**src/rtl/fpu_pkg.sv**
```systemverilog
// Shared FPU types: formats, rounding modes, exception flags, functional-unit ids
// and the canonical quiet-NaN helper used by the dispatcher for illegal ops.
package fpu_pkg;

  typedef enum logic [1:0] {
    FP32    = 2'd0,
    FP64    = 2'd1,
    FP16    = 2'd2,
    FP16ALT = 2'd3
  } fp_format_e;

  localparam int FPU_OP_NUM = 8;
  localparam int MAX_FLEN   = 64;

  typedef enum logic [2:0] {
    RNE = 3'b000,
    RTZ = 3'b001,
    RDN = 3'b010,
    RUP = 3'b011,
    RMM = 3'b100,
    DYN = 3'b111
  } roundmode_e;

  typedef struct packed {
    logic nv;
    logic dz;
    logic of;
    logic uf;
    logic nx;
  } fflags_t;

  typedef enum logic [1:0] {
    FMA     = 2'd0,
    CAST    = 2'd1,
    CMP     = 2'd2,
    DIVSQRT = 2'd3
  } fpu_unit_e;

  localparam int UNIT_NUM = 4;

  function automatic int flen_bits(fp_format_e fmt);
    case (fmt)
      FP64:    return 64;
      FP32:    return 32;
      default: return 16;
    endcase
  endfunction

  function automatic logic [MAX_FLEN-1:0] canonical_nan(fp_format_e fmt);
    case (fmt)
      FP64:    return 64'h7FF8_0000_0000_0000;
      FP32:    return 64'h0000_0000_7FC0_0000;
      FP16:    return 64'h0000_0000_0000_7E00;
      default: return 64'h0000_0000_0000_7FC0;
    endcase
  endfunction

endpackage

```
**src/rtl/fpu_tag_fifo.sv**
```systemverilog
// Small synchronous FIFO holding the unit id of each in-flight op in issue order.
// Head data is available combinationally; DEPTH must be a power of two.
module fpu_tag_fifo #(
  parameter int WIDTH = 3,
  parameter int DEPTH = 4,
  localparam int PW = $clog2(DEPTH),
  localparam int CW = PW + 1
) (
  input  logic             i_clk,
  input  logic             i_rst_n,
  input  logic             i_push,
  input  logic [WIDTH-1:0] i_wdata,
  input  logic             i_pop,
  output logic [WIDTH-1:0] o_rdata,
  output logic [CW-1:0]    o_count,
  output logic             o_full,
  output logic             o_empty
);

  logic [DEPTH-1:0][WIDTH-1:0] mem_q, mem_d;
  logic [PW-1:0]               wr_ptr_q, wr_ptr_d;
  logic [PW-1:0]               rd_ptr_q, rd_ptr_d;
  logic [CW-1:0]               count_q, count_d;
  logic                        do_push, do_pop;

  assign o_full  = (count_q == CW'(DEPTH));
  assign o_empty = (count_q == '0);
  assign o_count = count_q;
  assign o_rdata = mem_q[rd_ptr_q];

  always_comb begin
    do_push  = i_push & ~o_full;
    do_pop   = i_pop & ~o_empty;
    mem_d    = mem_q;
    wr_ptr_d = wr_ptr_q;
    rd_ptr_d = rd_ptr_q;
    count_d  = count_q;
    // Pointers are exactly PW bits wide, so the increment wraps modulo DEPTH.
    if (do_push) begin
      mem_d[wr_ptr_q] = i_wdata;
      wr_ptr_d        = wr_ptr_q + 1'b1;
    end
    if (do_pop) begin
      rd_ptr_d = rd_ptr_q + 1'b1;
    end
    case ({do_push, do_pop})
      2'b10:   count_d = count_q + CW'(1);
      2'b01:   count_d = count_q - CW'(1);
      default: count_d = count_q;
    endcase
  end

  always_ff @(posedge i_clk or negedge i_rst_n) begin
    if (!i_rst_n) begin
      mem_q    <= '0;
      wr_ptr_q <= '0;
      rd_ptr_q <= '0;
      count_q  <= '0;
    end else begin
      mem_q    <= mem_d;
      wr_ptr_q <= wr_ptr_d;
      rd_ptr_q <= rd_ptr_d;
      count_q  <= count_d;
    end
  end

endmodule

```
**src/rtl/fpu_dispatch.sv**
```systemverilog
// FPU issue dispatcher: steers ops to functional units and returns results in issue order.
// Optional sticky exception-flag accumulator enabled by FPU_DISPATCH_FFLAGS_ACC_EN.
module fpu_dispatch
  import fpu_pkg::*;
#(
  parameter fp_format_e FP_FMT    = FP32,
  parameter int         NUM_UNITS = 4,
  parameter int         DEPTH     = 4,
  localparam int FLEN = flen_bits(FP_FMT),
  localparam int UW   = $clog2(NUM_UNITS + 1)
) (
  input  logic                                i_clk,
  input  logic                                i_rst_n,
  input  logic [3:1][FLEN-1:0]                i_rs,
  input  logic [FPU_OP_NUM-1:0]               i_op,
  input  roundmode_e                          i_rm,
  input  logic [UW-1:0]                       i_unit,
  input  logic                                i_in_valid,
  output logic                                o_in_ready,
  output logic [3:1][FLEN-1:0]                o_unit_rs,
  output logic [FPU_OP_NUM-1:0]               o_unit_op,
  output roundmode_e                          o_unit_rm,
  output logic [NUM_UNITS-1:0]                o_unit_in_valid,
  input  logic [NUM_UNITS-1:0]                i_unit_in_ready,
  input  logic [NUM_UNITS-1:0][FLEN-1:0]      i_unit_result,
  input  fflags_t [NUM_UNITS-1:0]             i_unit_fflags,
  input  logic [NUM_UNITS-1:0]                i_unit_out_valid,
  output logic [NUM_UNITS-1:0]                o_unit_out_ready,
  output logic [FLEN-1:0]                     o_result,
  output fflags_t                             o_fflags,
  output logic                                o_out_valid,
  input  logic                                i_out_ready,
  input  logic                                i_fflags_clr,
  output fflags_t                             o_fflags_acc
);

  localparam logic [UW-1:0]   ILLEGAL = UW'(NUM_UNITS);
  localparam logic [FLEN-1:0] NAN_VAL = FLEN'(canonical_nan(FP_FMT));

  logic          start_q, start_d;
  logic          issue_illegal, sel_ready, can_issue, fire, pop;
  logic          full, empty, head_illegal, head_valid;
  logic [UW-1:0] head;
  logic [FLEN-1:0] head_result;
  fflags_t         head_fflags;
  logic [$clog2(DEPTH):0] unused_count;

  // Ready stays low for the first cycle after reset so the units are out of reset first.
  assign start_d = 1'b1;

  always_ff @(posedge i_clk or negedge i_rst_n) begin
    if (!i_rst_n) start_q <= 1'b0;
    else          start_q <= start_d;
  end

  assign o_unit_rs = i_rs;
  assign o_unit_op = i_op;
  assign o_unit_rm = i_rm;

  always_comb begin
    issue_illegal = (i_unit >= ILLEGAL);
    sel_ready     = 1'b0;
    for (int k = 0; k < NUM_UNITS; k++) begin
      if (i_unit == UW'(k)) sel_ready = i_unit_in_ready[k];
    end
    can_issue  = start_q & ~full;
    o_in_ready = can_issue & (issue_illegal | sel_ready);
    fire       = i_in_valid & o_in_ready;
  end

  for (genvar gi = 0; gi < NUM_UNITS; gi++) begin : g_unit
    assign o_unit_in_valid[gi]  = i_in_valid & can_issue & (i_unit == UW'(gi));
    assign o_unit_out_ready[gi] = i_out_ready & ~empty & (head == UW'(gi));
  end

  fpu_tag_fifo #(
    .WIDTH (UW),
    .DEPTH (DEPTH)
  ) u_tag_fifo (
    .i_clk   (i_clk),
    .i_rst_n (i_rst_n),
    .i_push  (fire),
    .i_wdata (i_unit),
    .i_pop   (pop),
    .o_rdata (head),
    .o_count (unused_count),
    .o_full  (full),
    .o_empty (empty)
  );

  always_comb begin
    head_illegal = (head >= ILLEGAL);
    head_valid   = 1'b0;
    head_result  = '0;
    head_fflags  = '0;
    for (int k = 0; k < NUM_UNITS; k++) begin
      if (head == UW'(k)) begin
        head_valid  = i_unit_out_valid[k];
        head_result = i_unit_result[k];
        head_fflags = i_unit_fflags[k];
      end
    end
    if (empty) begin
      o_out_valid = 1'b0;
      o_result    = '0;
      o_fflags    = '0;
    end else if (head_illegal) begin
      // Ops sent to a non-existent unit complete as an invalid operation.
      o_out_valid = 1'b1;
      o_result    = NAN_VAL;
      o_fflags    = fflags_t'(5'b10000);
    end else begin
      o_out_valid = head_valid;
      o_result    = head_result;
      o_fflags    = head_fflags;
    end
    pop = o_out_valid & i_out_ready;
  end

`ifdef FPU_DISPATCH_FFLAGS_ACC_EN
  fflags_t acc_q, acc_d;

  always_comb begin
    acc_d = acc_q;
    if (i_fflags_clr) acc_d = '0;
    else if (pop)     acc_d = fflags_t'(acc_q | o_fflags);
  end

  always_ff @(posedge i_clk or negedge i_rst_n) begin
    if (!i_rst_n) acc_q <= '0;
    else          acc_q <= acc_d;
  end

  assign o_fflags_acc = acc_q;
`else
  logic unused_fflags_clr;
  assign unused_fflags_clr = i_fflags_clr;
  assign o_fflags_acc      = '0;
`endif

endmodule
```
**config.mk**
```make
export PLATFORM = ihp-sg13g2
export DESIGN_NAME = fpu_dispatch
export DESIGN_NICKNAME = d
export VERILOG_FILES = /design/src/rtl/fpu_pkg.sv /design/src/rtl/fpu_tag_fifo.sv /design/src/rtl/fpu_dispatch.sv
export SDC_FILE = /design/constraint.sdc
export NUM_CORES = 1
export LEC_CHECK = 0
export ABC_AREA = 1
export BUFFER_PORTS_ARGS = -buffer_cell sg13g2_buf_1
export CAP_MARGIN = 40
export CORE_MARGIN = 30
export CORE_UTILIZATION = 33
export DETAILED_ROUTE_END_ITERATION = 8
export GPL_ROUTABILITY_DRIVEN = 1
export GPL_TIMING_DRIVEN = 0
export HOLD_SLACK_MARGIN = 0.06
export PLACE_DENSITY = 0.94
export SLEW_MARGIN = 20
export SYNTH_ARGS = -nofsm -noshare
export SYNTH_HDL_FRONTEND = slang
export SYNTH_SLANG_ARGS = --single-unit
```
**constraint.sdc**
```tcl
create_clock -name i_clk -period 1.65 [get_ports i_clk]
set_input_delay 0.165 -clock i_clk [delete_from_list [all_inputs] [get_ports i_clk]]
set_output_delay 0.165 -clock i_clk [all_outputs]
set_load 0.02 [all_outputs]
```
== Word-level counts from Yosys, hierarchy flattened ==
Index checks and enable logic that the tools add are counted.

* Register bits: 20
* Input bits: 271
* Word-level logic and storage cells: 78

* Multiplexer cells: 28
* Bitwise operators: 19
* Add/subtract/negate cells: 4
* Eq/ne operators: 9
* Reductions and logical operators: 5
* Order comparisons: 5

{| class="wikitable"
|+ Operators with widths
! cell !! number
|-
| $mux 32 || 6
|-
| $mux 5 || 6
|-
| $and 1x1->1 || 16
|-
| $bwmux 12 || 1
|-
| $eq 3x2->1 const B || 4
|-
| $mux 1 || 10
|-
| $logic_not 3->1 || 3
|-
| $bmux 3 s2 || 1
|-
| $demux 3 s2 || 1
|-
| $eq 3x1->1 const B || 2
|-
| $ge 3x3->1 const B || 2
|-
| $lt 2x3->1 const B || 2
|-
| $mux 3 || 2
|-
| $pmux 3 s2 || 1
|-
| $add 2x1->2 const B || 2
|-
| $add 3x1->3 const B || 1
|-
| $eq 3x3->1 const B || 1
|-
| $sub 3x1->3 const B || 1
|-
| $eq 2x1->1 const B || 1
|-
| $eq 2x2->1 const B || 1
|-
| $ge 2x1->1 const B || 1
|-
| $not 1->1 || 2
|-
| $reduce_bool 2->1 || 1
|-
| $logic_and 1x1->1 || 1
|-
| $or 1x1->1 || 1
|}

== Longest topological paths before layout ==
Gate-level depths: netlist of the first run.

* Depth in word-level cells: 13
* Mapped depth: 14
* Mapped depth without buffers: 13

== Hierarchy ==
A second synthesis of the first run with hierarchy kept.

* Cells, all modules: 581
* Area, all modules: 5506.6 um2

{| class="wikitable"
|+ By module, submodules not included
! module !! area each (um2) !! instances !! cells an instance
|-
| fpu_dispatch || 3844.7 || 1 || 477
|-
| fpu_tag_fifo || 1661.9 || 1 || 104
|}

== Least setup slack after synthesis of the first run ==
Ideal clock, no wire load.

* Path type: register to output
* Start point: reg u_tag_fifo.rd_ptr_q[0]
* End point: out o_result[10]
* Slack: 0.364 ns
* Buffers on the path: 3
* Stages on the path, launching flop included: 11
* Data arrival time: 1.121 ns
* Cells stage by stage: dfrbpq_1 -> buf_8 -> inv_8 -> nand2_2 -> nor2b_2 -> nor2_2 -> nor3_2 -> buf_2 -> buf_2 -> a22oi_1 -> a21oi_1

* Longest elaborated chain between the ends: 9
* Elaborated cells on any way between the ends: 13

{| class="wikitable"
|+ RTL lines
! item !! RTL line !! text
|-
| start, declared || fpu_tag_fifo.sv:22 || <nowiki>logic [PW-1:0] rd_ptr_q, rd_ptr_d;</nowiki>
|-
| start signal, assigned || fpu_tag_fifo.sv:62 || <nowiki>rd_ptr_q <= rd_ptr_d;</nowiki>
|-
| $bmux 3 s2 * || fpu_tag_fifo.sv:29 || <nowiki>assign o_rdata = mem_q[rd_ptr_q];</nowiki>
|-
| $mux 3 (not written as such) * || fpu_tag_fifo.sv:29 ||
|-
| $logic_not 3->1 || fpu_dispatch.sv:97 || <nowiki>if (head == UW'(k)) begin</nowiki>
|-
| $mux 32 (4 in a row) || fpu_dispatch.sv:97 ||
|-
| $mux 32 * || fpu_dispatch.sv:107 || <nowiki>end else if (head_illegal) begin</nowiki>
|-
| $mux 32 * || fpu_dispatch.sv:103 || <nowiki>if (empty) begin</nowiki>
|-
| end, declared || fpu_dispatch.sv:29 || <nowiki>output logic [FLEN-1:0] o_result,</nowiki>
|}

Every way passes the cells marked *; elsewhere a longest branch is shown, timed or not. The select of a mux whose other input is x is not followed.

== Worst setup path after layout of the first run ==
* Start point: reg u_tag_fifo.rd_ptr_q[0]
* End point: out o_result[23]

The elaborated chain is that of the path after synthesis.

==> flow_summary.html, run 1 <==
<table>
<tr><th>Metric</th><th>Value</th></tr>
<tr><th colspan="2">Run status</th></tr>
<tr><td>Status</td><td>finished, violations left</td></tr>
<tr><td>Violations in the final reports</td><td>setup timing</td></tr>
<tr><th colspan="2">Logic synthesis</th></tr>
<tr><td>Netlist cell types</td><td>32</td></tr>
<tr><td>Count of state elements after synthesis</td><td>20</td></tr>
<tr><td>YS warnings</td><td>1</td></tr>
<tr><td>Leading post-synthesis cells by cell area</td><td>sg13g2_dfrbpq_1, sg13g2_buf_1, sg13g2_a22oi_1, sg13g2_a21oi_1, sg13g2_nand2_1</td></tr>
<tr><td>Leading cell type by number of instances after synthesis</td><td>sg13g2_buf_1</td></tr>
<tr><td>Synth Instances</td><td>roughly 400</td></tr>
<tr><td>Synthesized cell area</td><td>roughly 4400 sq um</td></tr>
<tr><td>Leading register cell type out of synthesis</td><td>sg13g2_dfrbpq_1</td></tr>
<tr><td>Most frequent cells after synthesis</td><td>sg13g2_buf_1, sg13g2_a22oi_1, sg13g2_a21oi_1</td></tr>
<tr><td>Top cell type's share of synthesized area</td><td>22.2%</td></tr>
<tr><td>Sequential fraction of the synthesis area</td><td>22.2%</td></tr>
<tr><td>Mean area per synthesized cell</td><td>10.8 sq um</td></tr>
<tr><td>Largest area contributor in the netlist</td><td>sg13g2_dfrbpq_1</td></tr>
<tr><th colspan="2">Final layout</th></tr>
<tr><td>Fin nets</td><td>1064</td></tr>
<tr><td>Non-filler cells in the finished layout</td><td>between 700 and 800</td></tr>
<tr><td>Post-layout util</td><td>63.1%</td></tr>
<tr><td>Proportion of layout cells with a drive suffix above 1</td><td>16.9%</td></tr>
<tr><td>Number of inserted diodes</td><td>0</td></tr>
<tr><td>Area overhead of the layout relative to synthesis</td><td>86.3%</td></tr>
<tr><td>Finished layout cell area</td><td>8240 sq um</td></tr>
<tr><th colspan="2">Placed design</th></tr>
<tr><td>Detailed placement HPWL</td><td>29400 um</td></tr>
<tr><td>Number of placed cells counting well taps</td><td>753</td></tr>
<tr><td>Quantity of I/O buffers inserted on ports</td><td>316</td></tr>
<tr><td>Routability cong.</td><td>0.828</td></tr>
<tr><td>Placed cell areas</td><td>approximately 6900 sq um</td></tr>
<tr><th colspan="2">Die</th></tr>
<tr><td>Core Footprint</td><td>roughly 13000 sq um</td></tr>
<tr><td>Initial Utilization</td><td>33.8%</td></tr>
<tr><td>Tapcells</td><td>0</td></tr>
<tr><td>Site row count</td><td>30</td></tr>
<tr><td>Number of top-level pins</td><td>430</td></tr>
<tr><td>Die area</td><td>30900 sq um</td></tr>
<tr><td>Floorplan die height</td><td>176 um</td></tr>
<tr><td>Chip Width</td><td>176 um</td></tr>
<tr><th colspan="2">Clock tree</th></tr>
<tr><td>Clk root buf</td><td>sg13g2_buf_4</td></tr>
<tr><td>Clock tree from TritonCTS</td><td>built</td></tr>
<tr><td>Clk buf depth</td><td>2</td></tr>
<tr><td>Worst-path clk slew</td><td>0.04 ns</td></tr>
<tr><td>TritonCTS Sinks</td><td>20</td></tr>
<tr><td>H-tree lvl count</td><td>2</td></tr>
<tr><td>Skew-Pair Late Insertion Delay</td><td>0.19 ns</td></tr>
<tr><td>Cts bufs inserted</td><td>5</td></tr>
<tr><th colspan="2">Setup path</th></tr>
<tr><td>Critical path endpoint category</td><td>primary output</td></tr>
<tr><td>R2R depth</td><td>17</td></tr>
<tr><td>Launching point of the worst reg2reg path</td><td>u_tag_fifo.rd_ptr_q[0]</td></tr>
<tr><td>Gate family responsible for the most delay along the worst path</td><td>buffers and inverters</td></tr>
<tr><td>Arrival @ worst endpoint</td><td>1.54 ns</td></tr>
<tr><td>Worst path cell trace</td><td>buf_16, buf_1, nor2b_2, nor2_2, nor2_2, nor3_2, buf_2, buf_8, buf_8, a221oi_1, a21oi_2, buf_8</td></tr>
<tr><td>Logic depth of the worst setup path including buffers</td><td>12</td></tr>
<tr><td>Timing startpoint of the critical path</td><td>u_tag_fifo.rd_ptr_q[0]</td></tr>
<tr><td>Worst reg-to-reg setup slack</td><td>0.05 ns</td></tr>
<tr><td>Buf/Inv on CP</td><td>6</td></tr>
<tr><td>Worst flop-to-flop path endpoint</td><td>u_tag_fifo.o_count[2]</td></tr>
<tr><td>Critical Path RT</td><td>around 1.5 ns</td></tr>
<tr><td>Crit path top cell by count</td><td>sg13g2_buf_8</td></tr>
<tr><td>Largest driver fanout on the critical path</td><td>8</td></tr>
<tr><td>Highest-delay cell along the critical path</td><td>sg13g2_dfrbpq_2</td></tr>
<tr><td>Biggest cell delay along the critical path</td><td>around 0.20 ns</td></tr>
<tr><td>End point of the critical path</td><td>o_result[23]</td></tr>
<tr><td>Category of the worst setup path launch point</td><td>register</td></tr>
<tr><td>WS Path Type</td><td>register to primary output</td></tr>
<tr><th colspan="2">Routing</th></tr>
<tr><td>Vias</td><td>4523</td></tr>
<tr><td>Metal2 wire length</td><td>16200 um</td></tr>
<tr><td>Detailed-routing iteration count for the pre-antenna-repair pass</td><td>4</td></tr>
<tr><td>Number of antenna-violating nets in the routed design</td><td>0</td></tr>
<tr><td>DRC violation count after routing</td><td>0</td></tr>
<tr><td>Number of DRC violations after detailed-routing iteration 0</td><td>about 310</td></tr>
<tr><td>Metal4 wire length</td><td>1780 um</td></tr>
<tr><td>Post-DR vias/cell</td><td>~5.7</td></tr>
<tr><td>Post-DR wirelength/cell</td><td>~42 um</td></tr>
<tr><td>Final routed wirelength across all metal layers</td><td>33200 um</td></tr>
<tr><td>Metal3 Routed Length</td><td>15200 um</td></tr>
<tr><th colspan="2">STA</th></tr>
<tr><td>Max-slew headroom at the worst pin</td><td>between 90 and 100%</td></tr>
<tr><td>Aggregate negative setup slack</td><td>-0.656 ns</td></tr>
<tr><td>Setup repair after global routing missed its margin</td><td>true</td></tr>
<tr><td>Smallest setup slack after layout</td><td>-0.0517 ns</td></tr>
<tr><td>Portion of the clock cycle consumed by the worst path in the final layout</td><td>103%</td></tr>
<tr><td>Count of final max-slew check failures</td><td>0</td></tr>
<tr><td>Final Hold Vio Count</td><td>0</td></tr>
<tr><td>Number of max-fanout violations in the final report</td><td>0</td></tr>
<tr><td>Total setup violations reported at the end of the flow</td><td>28</td></tr>
<tr><td>Minimum clock period after layout</td><td>1.70 ns</td></tr>
<tr><td>Fmax</td><td>0.588 GHz</td></tr>
<tr><td>Final setup skew</td><td>0.00350 ns</td></tr>
<tr><td>Slew at the pin with the worst max-slew slack</td><td>about 0.24 ns</td></tr>
<tr><th colspan="2">GRT</th></tr>
<tr><td>Residual overflow from global routing</td><td>0</td></tr>
<tr><td>Vias in the first global route</td><td>3989</td></tr>
<tr><td>Antenna violations before repair</td><td>0</td></tr>
<tr><td>First-pass GRT wire length</td><td>41400 um</td></tr>
<tr><td>Global routing usage summed across all routing layers</td><td>13.0%</td></tr>
<tr><td>Pin count of the biggest net entering global routing</td><td>9</td></tr>
<tr><th colspan="2">Power</th></tr>
<tr><td>Sequential group share of total power</td><td>12.7%</td></tr>
<tr><td>Design Power</td><td>8.51 mW</td></tr>
<tr><td>Share of power burned in the clock network</td><td>2.6%</td></tr>
<tr><td>Peak ir drop on the vdd network</td><td>around 0.018 V</td></tr>
<tr><td>Internal power summed over all cells</td><td>approximately 4.6 mW</td></tr>
<tr><td>Power share of the combinational group</td><td>84.7%</td></tr>
<tr><td>Net switching power</td><td>~3.9 mW</td></tr>
<tr><td>Leakage power summed over all cells</td><td>between 300 and 400 nW</td></tr>
<tr><td>PwrDens</td><td>1030 nW/um^2</td></tr>
<tr><td>Net switching share of the total power</td><td>a little under half</td></tr>
<tr><th colspan="2">Run</th></tr>
<tr><td>Max capacitance violation total</td><td>0</td></tr>
<tr><th colspan="2">Min path</th></tr>
<tr><td>Worst min-delay path class</td><td>input port to register</td></tr>
</table>
## metrics by stage
| step | worst slack [ns] | hold WS (ns) |
|---|---|---|
| final | -0.0517 | 0.250 |
| after global routing | -0.146 | 0.262 |
| after CTS | -0.0412 | 0.247 |
| after detailed placement | -0.567 | 0.278 |
| after global placement | 0.0272 | 0.271 |
| after floorplan | 0.364 | 0.260 |
## worst register-to-register path, delay by kind of cell, from the launching register on
kind / cells / stage delay (ns)
simple gates: 9 / 0.65
buf+inv: 7 / 0.51
flops: 1 / 0.21
xor+xnor: 1 / 0.09
## what timing repair did
action / in CTS / in global routing
hold buffers: 0 / 0
setup buffers: 25 / 13
resized for setup: 99 / 60
gates cloned: 0 / 0
setup endpoints to repair: 44 / 43
pin swaps: 18 / 34
## layer usage
metal | part of all wire, % | GRT usage [%]
Metal5 | 0.18 | 0
Metal4 | 5.4 | 0.317
Metal3 | 46 | 21.2
Metal2 | 49 | 31.6
## logic make-up after synthesis
family | Yosys count | share of synthesized area, %
buf+inv | 151 | 25.6
compound gates | 124 | 28.8
simple gates | 105 | 20.7
flops | 20 | 22.2
xor+xnor | 6 | 1.97
other cells | 2 | 0.328
mux | 1 | 0.411
## worst min path at each step
stage                                start                endpoint  slack (ns)  cells after the start
floorplan                          i_rst_n                 start_q        0.26                      0
global placement    u_tag_fifo.wr_ptr_q[0]  u_tag_fifo.wr_ptr_q[0]        0.27                      1
detailed placement  u_tag_fifo.wr_ptr_q[0]  u_tag_fifo.wr_ptr_q[0]        0.28                      1
CTS                              i_unit[1]     u_tag_fifo.mem_q[7]        0.25                      3
global route                     i_unit[1]     u_tag_fifo.mem_q[7]        0.26                      3
finish                           i_unit[1]     u_tag_fifo.mem_q[7]        0.25                      3
## layout by cell type, fill, tap and decap left out, types with 9 or more instances in the layout
cell             netlist  routed
sg13g2_buf_2          10      42
sg13g2_a22oi_1        58      58
sg13g2_nand2_2         8      15
sg13g2_buf_1         119     419
sg13g2_buf_4           0       9
sg13g2_buf_8           2      29
sg13g2_a21oi_1        44      38
sg13g2_buf_16          0      10
sg13g2_nor2_1         13      10
sg13g2_inv_1          14      13
sg13g2_nand3_1        11      11
sg13g2_dfrbpq_1       20      19
sg13g2_o21ai_1        13      13
sg13g2_nand2_1        43      36
## registers in the layout (all words and copies together) (netlist names)
name,count
start_q,1
u_tag_fifo.mem_q,12
u_tag_fifo.wr_ptr_q,2
u_tag_fifo.o_count,3
u_tag_fifo.rd_ptr_q,2
## cell type report
type,instances,area [sq um]
Fill cell,713,4830
Timing Repair Buffer,374,3420
Multi-Input combinational cell,236,2380
Buffer,130,1190
Sequential cell,20,982
Inverter,20,147
Clock buffer,5,72.6
Tie cell,6,43.5
## power groups by stage
stage	sequential, mW	clock, mW	combinational, mW
floorplan	1.05	0	2.86
global placement	1.07	0	4.36
detailed placement	1.08	0	4.64
CTS	1.08	0.220	5.82
global route	1.10	0.240	7.57
finish	1.08	0.221	7.20
(Power assumes the default switching activity.)
==> run 2, diff against run 1 <==
TNS_END_PERCENT = 10   (was default)
==> run 2 against run 1 <==
  * The flow still finishes with violations (setup timing)
  * Fmax up 0.85%
  * Hold slack better by 0.00074 ns
  * Final cell count down 1.6%
  * First-iteration DRC count up 3.9%
  * Highest routed layer unchanged
==> flow_summary.html, run 2 (synthesis results as in run 1) <==
<table>
<tr><th>Metric</th><th>Value</th></tr>
<tr><th colspan="2">Die</th></tr>
<tr><td>Tapcells</td><td>0</td></tr>
<tr><td>Die area</td><td>30900 sq um</td></tr>
<tr><td>Chip Width</td><td>~180 um</td></tr>
<tr><td>Number of top-level pins</td><td>430</td></tr>
<tr><td>Site row count</td><td>30</td></tr>
<tr><td>Core Footprint</td><td>around 13000 sq um</td></tr>
<tr><td>Initial Utilization</td><td>33.8%</td></tr>
<tr><td>Floorplan die height</td><td>~180 um</td></tr>
<tr><th colspan="2">STA</th></tr>
<tr><td>Final Hold Vio Count</td><td>0</td></tr>
<tr><td>Final setup skew</td><td>0.00432 ns</td></tr>
<tr><td>Setup repair after global routing missed its margin</td><td>true</td></tr>
<tr><td>Number of max-fanout violations in the final report</td><td>0</td></tr>
<tr><td>Minimum clock period after layout</td><td>1.69 ns</td></tr>
<tr><td>Fmax</td><td>a little under 0.6 GHz</td></tr>
<tr><td>Aggregate negative setup slack</td><td>-0.205 ns</td></tr>
<tr><td>Max-slew headroom at the worst pin</td><td>a little over 90%</td></tr>
<tr><td>Total setup violations reported at the end of the flow</td><td>12</td></tr>
<tr><td>Count of final max-slew check failures</td><td>0</td></tr>
<tr><td>Portion of the clock cycle consumed by the worst path in the final layout</td><td>102%</td></tr>
<tr><td>Hold slack</td><td>0.251 ns</td></tr>
<tr><td>Slew at the pin with the worst max-slew slack</td><td>~0.24 ns</td></tr>
<tr><td>Smallest setup slack after layout</td><td>-0.0373 ns</td></tr>
<tr><th colspan="2">Final layout</th></tr>
<tr><td>Register ranked first by flip-flop count</td><td>u_tag_fifo.mem_q</td></tr>
<tr><td>Number of inserted diodes</td><td>0</td></tr>
<tr><td>Fin nets</td><td>1051</td></tr>
<tr><td>Max reg flops</td><td>12</td></tr>
<tr><td>Proportion of layout cells with a drive suffix above 1</td><td>15.9%</td></tr>
<tr><td>Commonest non-fill, non-tap cell in the layout</td><td>sg13g2_buf_1</td></tr>
<tr><td>Area overhead of the layout relative to synthesis</td><td>76.6%</td></tr>
<tr><td>Most frequent cells in the layout</td><td>sg13g2_buf_1, sg13g2_a22oi_1, sg13g2_buf_2</td></tr>
<tr><td>Number of fill cells in the layout</td><td>773</td></tr>
<tr><th colspan="2">Setup path</th></tr>
<tr><td>Gate family responsible for the most delay along the worst path</td><td>buffers and inverters</td></tr>
<tr><td>Arrival @ worst endpoint</td><td>roughly 1.5 ns</td></tr>
<tr><td>Highest-delay cell along the critical path</td><td>sg13g2_dfrbpq_2</td></tr>
<tr><td>Worst path cell trace</td><td>buf_16, inv_8, nand2_2, nor2b_2, nor2_2, nor3_2, buf_2, buf_8, buf_8, a221oi_1, a21oi_2, buf_8</td></tr>
<tr><td>WS Path Type</td><td>register to primary output</td></tr>
<tr><td>Crit path top cell by count</td><td>sg13g2_buf_8</td></tr>
<tr><td>Critical path endpoint category</td><td>primary output</td></tr>
<tr><td>Category of the worst setup path launch point</td><td>register</td></tr>
<tr><td>Critical Path RT</td><td>1.48 ns</td></tr>
<tr><td>Buf/Inv on CP</td><td>6</td></tr>
<tr><td>Biggest cell delay along the critical path</td><td>0.20 ns</td></tr>
<tr><td>Largest driver fanout on the critical path</td><td>8</td></tr>
<tr><th colspan="2">Clock tree</th></tr>
<tr><td>H-tree lvl count</td><td>2</td></tr>
<tr><td>Clk buf depth</td><td>2</td></tr>
<tr><td>Clk root buf</td><td>sg13g2_buf_4</td></tr>
<tr><td>Skew-Pair Late Insertion Delay</td><td>0.19 ns</td></tr>
<tr><td>Cts bufs inserted</td><td>5</td></tr>
<tr><td>TritonCTS Sinks</td><td>20</td></tr>
<tr><td>Clock tree from TritonCTS</td><td>built</td></tr>
<tr><td>Cts hold-fix bufs</td><td>0</td></tr>
<tr><td>Worst-path clk slew</td><td>0.04 ns</td></tr>
<tr><th colspan="2">Power</th></tr>
<tr><td>Peak ir drop on the vdd network</td><td>~0.024 V</td></tr>
<tr><td>Design Power</td><td>7.65 mW</td></tr>
<tr><td>Leakage power summed over all cells</td><td>approximately 380 nW</td></tr>
<tr><td>PwrDens</td><td>979 nW/um^2</td></tr>
<tr><th colspan="2">GRT</th></tr>
<tr><td>Residual overflow from global routing</td><td>0</td></tr>
<tr><td>Antenna violations before repair</td><td>0</td></tr>
<tr><td>Pin count of the biggest net entering global routing</td><td>9</td></tr>
<tr><td>First-pass GRT wire length</td><td>41300 um</td></tr>
<tr><td>Vias in the first global route</td><td>~4000</td></tr>
<tr><td>Global routing usage summed across all routing layers</td><td>13.0%</td></tr>
<tr><th colspan="2">Routing</th></tr>
<tr><td>Metal4 wire length</td><td>1540 um</td></tr>
<tr><td>Post-DR vias/cell</td><td>5.68</td></tr>
<tr><td>Final routed wirelength across all metal layers</td><td>32700 um</td></tr>
<tr><td>Metal2 wire length</td><td>about 16000 um</td></tr>
<tr><td>Number of antenna-violating nets in the routed design</td><td>0</td></tr>
<tr><td>Number of DRC violations after detailed-routing iteration 0</td><td>approximately 320</td></tr>
<tr><td>DRC violation count after routing</td><td>0</td></tr>
<tr><td>Post-DR wirelength/cell</td><td>42.0 um</td></tr>
<tr><td>Vias</td><td>between 4000 and 5000</td></tr>
<tr><td>Detailed-routing iteration count for the pre-antenna-repair pass</td><td>4</td></tr>
<tr><td>Metal3 Routed Length</td><td>between 15000 and 20000 um</td></tr>
<tr><th colspan="2">Placed design</th></tr>
<tr><td>Routability cong.</td><td>0.828</td></tr>
<tr><td>Quantity of I/O buffers inserted on ports</td><td>316</td></tr>
<tr><td>Detailed placement HPWL</td><td>29400 um</td></tr>
<tr><th colspan="2">Min path</th></tr>
<tr><td>Worst min-delay path class</td><td>input port to register</td></tr>
<tr><th colspan="2">Run status</th></tr>
<tr><td>Status</td><td>finished, violations left</td></tr>
<tr><td>Violations in the final reports</td><td>setup timing</td></tr>
<tr><th colspan="2">Run</th></tr>
<tr><td>Max capacitance violation total</td><td>0</td></tr>
</table>
run 2: cell types whose count changed in the layout (fill, tap and decap cells not counted):
cell,delta
sg13g2_a21oi_1,+3
sg13g2_buf_2,+6
sg13g2_buf_1,-6
sg13g2_buf_8,-9
sg13g2_a21oi_2,-3
sg13g2_buf_4,+1
sg13g2_buf_16,-5
run 2: stage by stage:
step | cells | utilization (%) | instance area (sq um) | setup slack [ns]
floorplan | 413 | - | 4450 | 0.364
global placement | 729 | 51.6 | 6740 | 0.0272
detailed placement | 753 | 53.0 | 6920 | -0.567
CTS | 775 | 58.0 | 7570 | -0.0414
global route | 778 | 59.8 | 7810 | -0.141
finish | 778 | 59.8 | 7810 | -0.0373
run 2: cell type report:
cell class / count / area (sq um) / area share, %
clock buffers: 5 / 72.6 / 0.930
flip-flops and latches: 20 / 982 / 12.6
tie cells: 6 / 43.5 / 0.558
repair buffers: 361 / 3080 / 39.5
plain buffers: 130 / 1120 / 14.4
inverters: 20 / 147 / 1.88
multi-input cells: 236 / 2360 / 30.2
run 2: power by group:
part | switching [mW] | internal, mW
Clock | 0.108 | 0.111
Combinational | 3.47 | 2.87
Sequential | 0.101 | 0.983
Total | 3.68 | 3.97
run 2: tightest hold or removal path: stages:
cell and delay [ns]:
sg13g2_buf_1 0.08, sg13g2_inv_2 0.09, sg13g2_o21ai_1 0.07
run 2: worst paths after layout:
kind	from	end	slack, ns	cells after the start
max	u_tag_fifo.rd_ptr_q[0]	o_result[23]	-0.04	12
min reg2reg	u_tag_fifo.wr_ptr_q[0]	u_tag_fifo.wr_ptr_q[0]	0.29	1
max in group asynchronous	i_rst_n	u_tag_fifo.o_count[1]	1.01	3
max reg2reg	u_tag_fifo.rd_ptr_q[0]	u_tag_fifo.o_count[1]	0.08	16
min	i_unit[1]	u_tag_fifo.mem_q[7]	0.25	3
min in group asynchronous	i_rst_n	u_tag_fifo.mem_q[7]	0.34	2
run 2: per-layer routing:
| layer | track usage [%] | share of wire, % |
|---|---|---|
| Metal3 | 21.2 | 46 |
| Metal5 | 0 | 0.024 |
| Metal4 | 0.317 | 4.7 |
| Metal2 | 31.6 | 49 |
run 2: repair_timing:
item	4_1_cts	5_1_grt
cloned	0	0
pin swaps	16	15
resized for setup	97	36
setup buffers	19	7
endpoints found under the setup margin	44	44
==> run 3, diff against run 2 <==
BUFFER_PORTS_ARGS = default   (was -buffer_cell sg13g2_buf_1)
CORE_UTILIZATION = 60   (was 33)
DONT_BUFFER_PORTS = 1   (was default)
PLACE_DENSITY = 0.86   (was 0.94)
SYNTH_HIERARCHICAL = 1   (was default)
==> run 3 against run 2 <==
  * The run still ends with setup timing unresolved
  * Clock power decreased by 2%
  * Register-to-register slack got worse by 0.11 ns
  * Critical path depth unchanged
  * Fmax decreased by 3.7%
  * Clock skew decreased by 0.0017 ns
  * Routed wire length decreased by 12%
  * Hold slack got worse by 0.18 ns
  * Count of clock-buffer cells in the layout unchanged
  * Sequential power about the same
  * Core utilization increased by 13 points
==> flow_summary.html, run 3 <==
<table>
<tr><th>Metric</th><th>Value</th></tr>
<tr><th colspan="2">Run status</th></tr>
<tr><td>Status</td><td>finished, violations left</td></tr>
<tr><td>Violations in the final reports</td><td>setup timing</td></tr>
<tr><th colspan="2">Logic synthesis</th></tr>
<tr><td>Sequential fraction of the synthesis area</td><td>17.8%</td></tr>
<tr><td>Count of state elements after synthesis</td><td>20</td></tr>
<tr><td>Leading cell type by number of instances after synthesis</td><td>sg13g2_buf_1</td></tr>
<tr><td>Synthesized cell area</td><td>5510 sq um</td></tr>
<tr><td>Leading post-synthesis cells by cell area</td><td>sg13g2_dfrbpq_1, sg13g2_buf_1, sg13g2_o21ai_1, sg13g2_nor2_1, sg13g2_nand2_1</td></tr>
<tr><td>Mean area per synthesized cell</td><td>~9.5 sq um</td></tr>
<tr><td>Largest area contributor in the netlist</td><td>sg13g2_dfrbpq_1</td></tr>
<tr><td>Netlist cell types</td><td>27</td></tr>
<tr><td>Leading register cell type out of synthesis</td><td>sg13g2_dfrbpq_1</td></tr>
<tr><td>Top cell type's share of synthesized area</td><td>17.8%</td></tr>
<tr><td>Synth Instances</td><td>581</td></tr>
<tr><td>Most frequent cells after synthesis</td><td>sg13g2_buf_1, sg13g2_inv_1, sg13g2_nor2_1</td></tr>
<tr><td>YS warnings</td><td>4</td></tr>
<tr><th colspan="2">Routing</th></tr>
<tr><td>Metal3 Routed Length</td><td>13000 um</td></tr>
<tr><td>Post-DR wirelength/cell</td><td>45.0 um</td></tr>
<tr><td>Vias</td><td>between 4000 and 5000</td></tr>
<tr><td>Number of antenna-violating nets in the routed design</td><td>0</td></tr>
<tr><td>DRC violation count after routing</td><td>0</td></tr>
<tr><td>Detailed-routing iteration count for the pre-antenna-repair pass</td><td>4</td></tr>
<tr><td>Highest metal layer with signal wires</td><td>Metal5</td></tr>
<tr><td>Final routed wirelength across all metal layers</td><td>28900 um</td></tr>
<tr><td>Metal2 wire length</td><td>13600 um</td></tr>
<tr><td>Metal4 wire length</td><td>2170 um</td></tr>
<tr><td>Post-DR vias/cell</td><td>between 6 and 7</td></tr>
<tr><td>Number of DRC violations after detailed-routing iteration 0</td><td>about 330</td></tr>
<tr><th colspan="2">Setup path</th></tr>
<tr><td>Category of the worst setup path launch point</td><td>register</td></tr>
<tr><td>Worst flop-to-flop path endpoint</td><td>u_tag_fifo/o_count[0]</td></tr>
<tr><td>R2R depth</td><td>16</td></tr>
<tr><td>Critical path endpoint category</td><td>primary output</td></tr>
<tr><td>Worst reg-to-reg setup slack</td><td>-0.03 ns</td></tr>
<tr><td>Largest driver fanout on the critical path</td><td>8</td></tr>
<tr><td>Critical Path RT</td><td>~1.5 ns</td></tr>
<tr><td>Arrival @ worst endpoint</td><td>1.59 ns</td></tr>
<tr><td>WS Path Type</td><td>register to primary output</td></tr>
<tr><td>Launching point of the worst reg2reg path</td><td>u_tag_fifo/rd_ptr_q[0]</td></tr>
<tr><th colspan="2">Final layout</th></tr>
<tr><td>Commonest non-fill, non-tap cell in the layout</td><td>sg13g2_buf_1</td></tr>
<tr><td>Max reg flops</td><td>12</td></tr>
<tr><td>Area overhead of the layout relative to synthesis</td><td>19.4%</td></tr>
<tr><td>Fin nets</td><td>915</td></tr>
<tr><td>Most frequent cells in the layout</td><td>sg13g2_buf_1, sg13g2_inv_1, sg13g2_o21ai_1</td></tr>
<tr><td>Register ranked first by flip-flop count</td><td>u_tag_fifo/mem_q</td></tr>
<tr><td>Number of inserted diodes</td><td>0</td></tr>
<tr><td>Proportion of layout cells with a drive suffix above 1</td><td>between 20 and 25%</td></tr>
<tr><td>Non-filler cells in the finished layout</td><td>between 600 and 700</td></tr>
<tr><td>Number of fill cells in the layout</td><td>443</td></tr>
<tr><td>Sequential cell area in the final layout</td><td>just under 1000 sq um</td></tr>
<tr><td>Area of the multi-input gates</td><td>about 3200 sq um</td></tr>
<tr><th colspan="2">Clock tree</th></tr>
<tr><td>Clock tree from TritonCTS</td><td>built</td></tr>
<tr><td>Cts bufs inserted</td><td>5</td></tr>
<tr><td>Worst-path clk slew</td><td>approximately 0.04 ns</td></tr>
<tr><td>Clk buf depth</td><td>2</td></tr>
<tr><td>H-tree lvl count</td><td>2</td></tr>
<tr><td>Clk root buf</td><td>sg13g2_buf_4</td></tr>
<tr><td>Cts hold-fix bufs</td><td>0</td></tr>
<tr><td>TritonCTS Sinks</td><td>20</td></tr>
<tr><td>Skew-Pair Late Insertion Delay</td><td>0.19 ns</td></tr>
<tr><th colspan="2">STA</th></tr>
<tr><td>Final setup skew</td><td>~0.0026 ns</td></tr>
<tr><td>Slew at the pin with the worst max-slew slack</td><td>0.491 ns</td></tr>
<tr><td>Setup repair after global routing missed its margin</td><td>true</td></tr>
<tr><td>Count of final max-slew check failures</td><td>0</td></tr>
<tr><td>Smallest setup slack after layout</td><td>-0.102 ns</td></tr>
<tr><td>Total setup violations reported at the end of the flow</td><td>31</td></tr>
<tr><td>Portion of the clock cycle consumed by the worst path in the final layout</td><td>106%</td></tr>
<tr><td>Fmax</td><td>0.571 GHz</td></tr>
<tr><td>Minimum clock period after layout</td><td>1.75 ns</td></tr>
<tr><td>Number of max-fanout violations in the final report</td><td>0</td></tr>
<tr><td>Final Hold Vio Count</td><td>0</td></tr>
<tr><td>Hold slack</td><td>0.0705 ns</td></tr>
<tr><td>Max-slew headroom at the worst pin</td><td>80.4%</td></tr>
<tr><th colspan="2">GRT</th></tr>
<tr><td>Residual overflow from global routing</td><td>0</td></tr>
<tr><td>First-pass GRT wire length</td><td>36900 um</td></tr>
<tr><td>Global routing usage summed across all routing layers</td><td>roughly 15%</td></tr>
<tr><td>Vias in the first global route</td><td>about 3700</td></tr>
<tr><td>Antenna violations before repair</td><td>0</td></tr>
<tr><td>Pin count of the biggest net entering global routing</td><td>21</td></tr>
<tr><th colspan="2">Power</th></tr>
<tr><td>Peak ir drop on the vdd network</td><td>0.0152 V</td></tr>
<tr><td>Leakage power summed over all cells</td><td>200 nW</td></tr>
<tr><td>Internal power summed over all cells</td><td>3.28 mW</td></tr>
<tr><td>PwrDens</td><td>about 1100 nW/um^2</td></tr>
<tr><td>Net switching power</td><td>3.81 mW</td></tr>
<tr><td>Net switching share of the total power</td><td>between 50% and 60%</td></tr>
<tr><td>Power share of the combinational group</td><td>81.4%</td></tr>
<tr><td>Share of power burned in the clock network</td><td>3.0%</td></tr>
<tr><td>Sequential group share of total power</td><td>15.5%</td></tr>
<tr><td>Design Power</td><td>7.09 mW</td></tr>
<tr><th colspan="2">Die</th></tr>
<tr><td>Site row count</td><td>25</td></tr>
<tr><td>Chip Width</td><td>156 um</td></tr>
<tr><td>Number of top-level pins</td><td>430</td></tr>
<tr><td>Floorplan die height</td><td>156 um</td></tr>
<tr><td>Die area</td><td>24300 sq um</td></tr>
<tr><td>Initial Utilization</td><td>61.0%</td></tr>
<tr><td>Core Footprint</td><td>9030 sq um</td></tr>
<tr><td>Tapcells</td><td>0</td></tr>
<tr><th colspan="2">Run</th></tr>
<tr><td>Max capacitance violation total</td><td>0</td></tr>
<tr><th colspan="2">Min path</th></tr>
<tr><td>Worst min-delay path class</td><td>input port to asynchronous set/reset pin</td></tr>
<tr><th colspan="2">Placed design</th></tr>
<tr><td>Quantity of I/O buffers inserted on ports</td><td>0</td></tr>
<tr><td>Routability cong.</td><td>a little over 0.7</td></tr>
<tr><td>Number of placed cells counting well taps</td><td>between 600 and 700</td></tr>
<tr><td>Detailed placement HPWL</td><td>25600 um</td></tr>
<tr><td>Worst slack after detailed placement</td><td>-0.607 ns</td></tr>
</table>
-- run 3: power by group through the flow --
stage	Combinational, mW	Sequential, mW	Clock, mW
6_report	5.77	1.10	0.216
4_1_cts	5.26	1.09	0.221
2_1_floorplan	3.32	1.04	0
3_3_place_gp	4.08	1.06	0
3_5_place_dp	4.35	1.07	0
5_1_grt	6.17	1.12	0.241
-- run 3: through the flow --
step	instance area [sq um]	util [%]	setup TNS, ns
global placement	5540	61.3	-4.56
detailed placement	5690	63.0	-19.84
finish	6570	72.8	-0.874
CTS	6350	70.4	-0.178
floorplan	5540	-	0
global route	6570	72.8	-5.50
-- run 3: per-layer routing --
layer	GRT usage (%)	vias up
Metal1	-	1821
Metal2	35.4	1941
Metal3	23.5	290
Metal4	1.30	12
Metal5	0	-
-- run 3: final cells by class --
class | instances | share of cell area [%]
Multi-Input combinational cell | 342 | 48.5
Clock buffer | 5 | 1.10
Inverter | 83 | 7.15
Timing Repair Buffer | 54 | 10.7
Sequential cell | 20 | 15.0
Tie cell | 6 | 0.662
Buffer | 132 | 16.9
-- run 3: cell families after synthesis --
group | Yosys count | synth area share, %
AO/OA/AOI/OAI | 90 | 15.0
XOR/XNOR | 6 | 1.58
buffers and inverters | 217 | 28.2
flip-flops | 20 | 17.8
other | 2 | 0.264
AND/OR/NAND/NOR | 246 | 37.2
-- run 3: worst max-delay path by stage --
stage | end | startpoint | slack, ns
2_1_floorplan | u_tag_fifo/o_count[0] | u_tag_fifo/rd_ptr_q[0] | 0.04
3_3_place_gp | u_tag_fifo/o_count[0] | u_tag_fifo/rd_ptr_q[0] | -0.26
3_5_place_dp | o_result[17] | u_tag_fifo/rd_ptr_q[0] | -0.61
4_1_cts | o_fflags[2] | u_tag_fifo/rd_ptr_q[0] | -0.02
5_1_grt | o_result[8] | u_tag_fifo/rd_ptr_q[0] | -0.20
6_report | o_result[8] | u_tag_fifo/rd_ptr_q[0] | -0.10
-- run 3: timing repair --
action / 4_1_cts / 5_1_grt
endpoints found under the setup margin: 46 / 47
gates resized for setup: 93 / 34
setup buffers: 24 / 9
pin swaps: 21 / 22
cloned: 0 / 0
-- run 3: worst max-delay path: stages (launching register included) --
cell and delay (ns):
sg13g2_dfrbpq_2 0.24, sg13g2_inv_4 0.06, sg13g2_nand2_2 0.05, sg13g2_a22oi_1 0.13, sg13g2_buf_8 0.12, sg13g2_buf_8 0.07
sg13g2_nand3_1 0.08, sg13g2_buf_4 0.11, sg13g2_buf_8 0.08, sg13g2_buf_16 0.07, sg13g2_o21ai_1 0.16, sg13g2_nor2_2 0.08
sg13g2_nor2_2 0.12
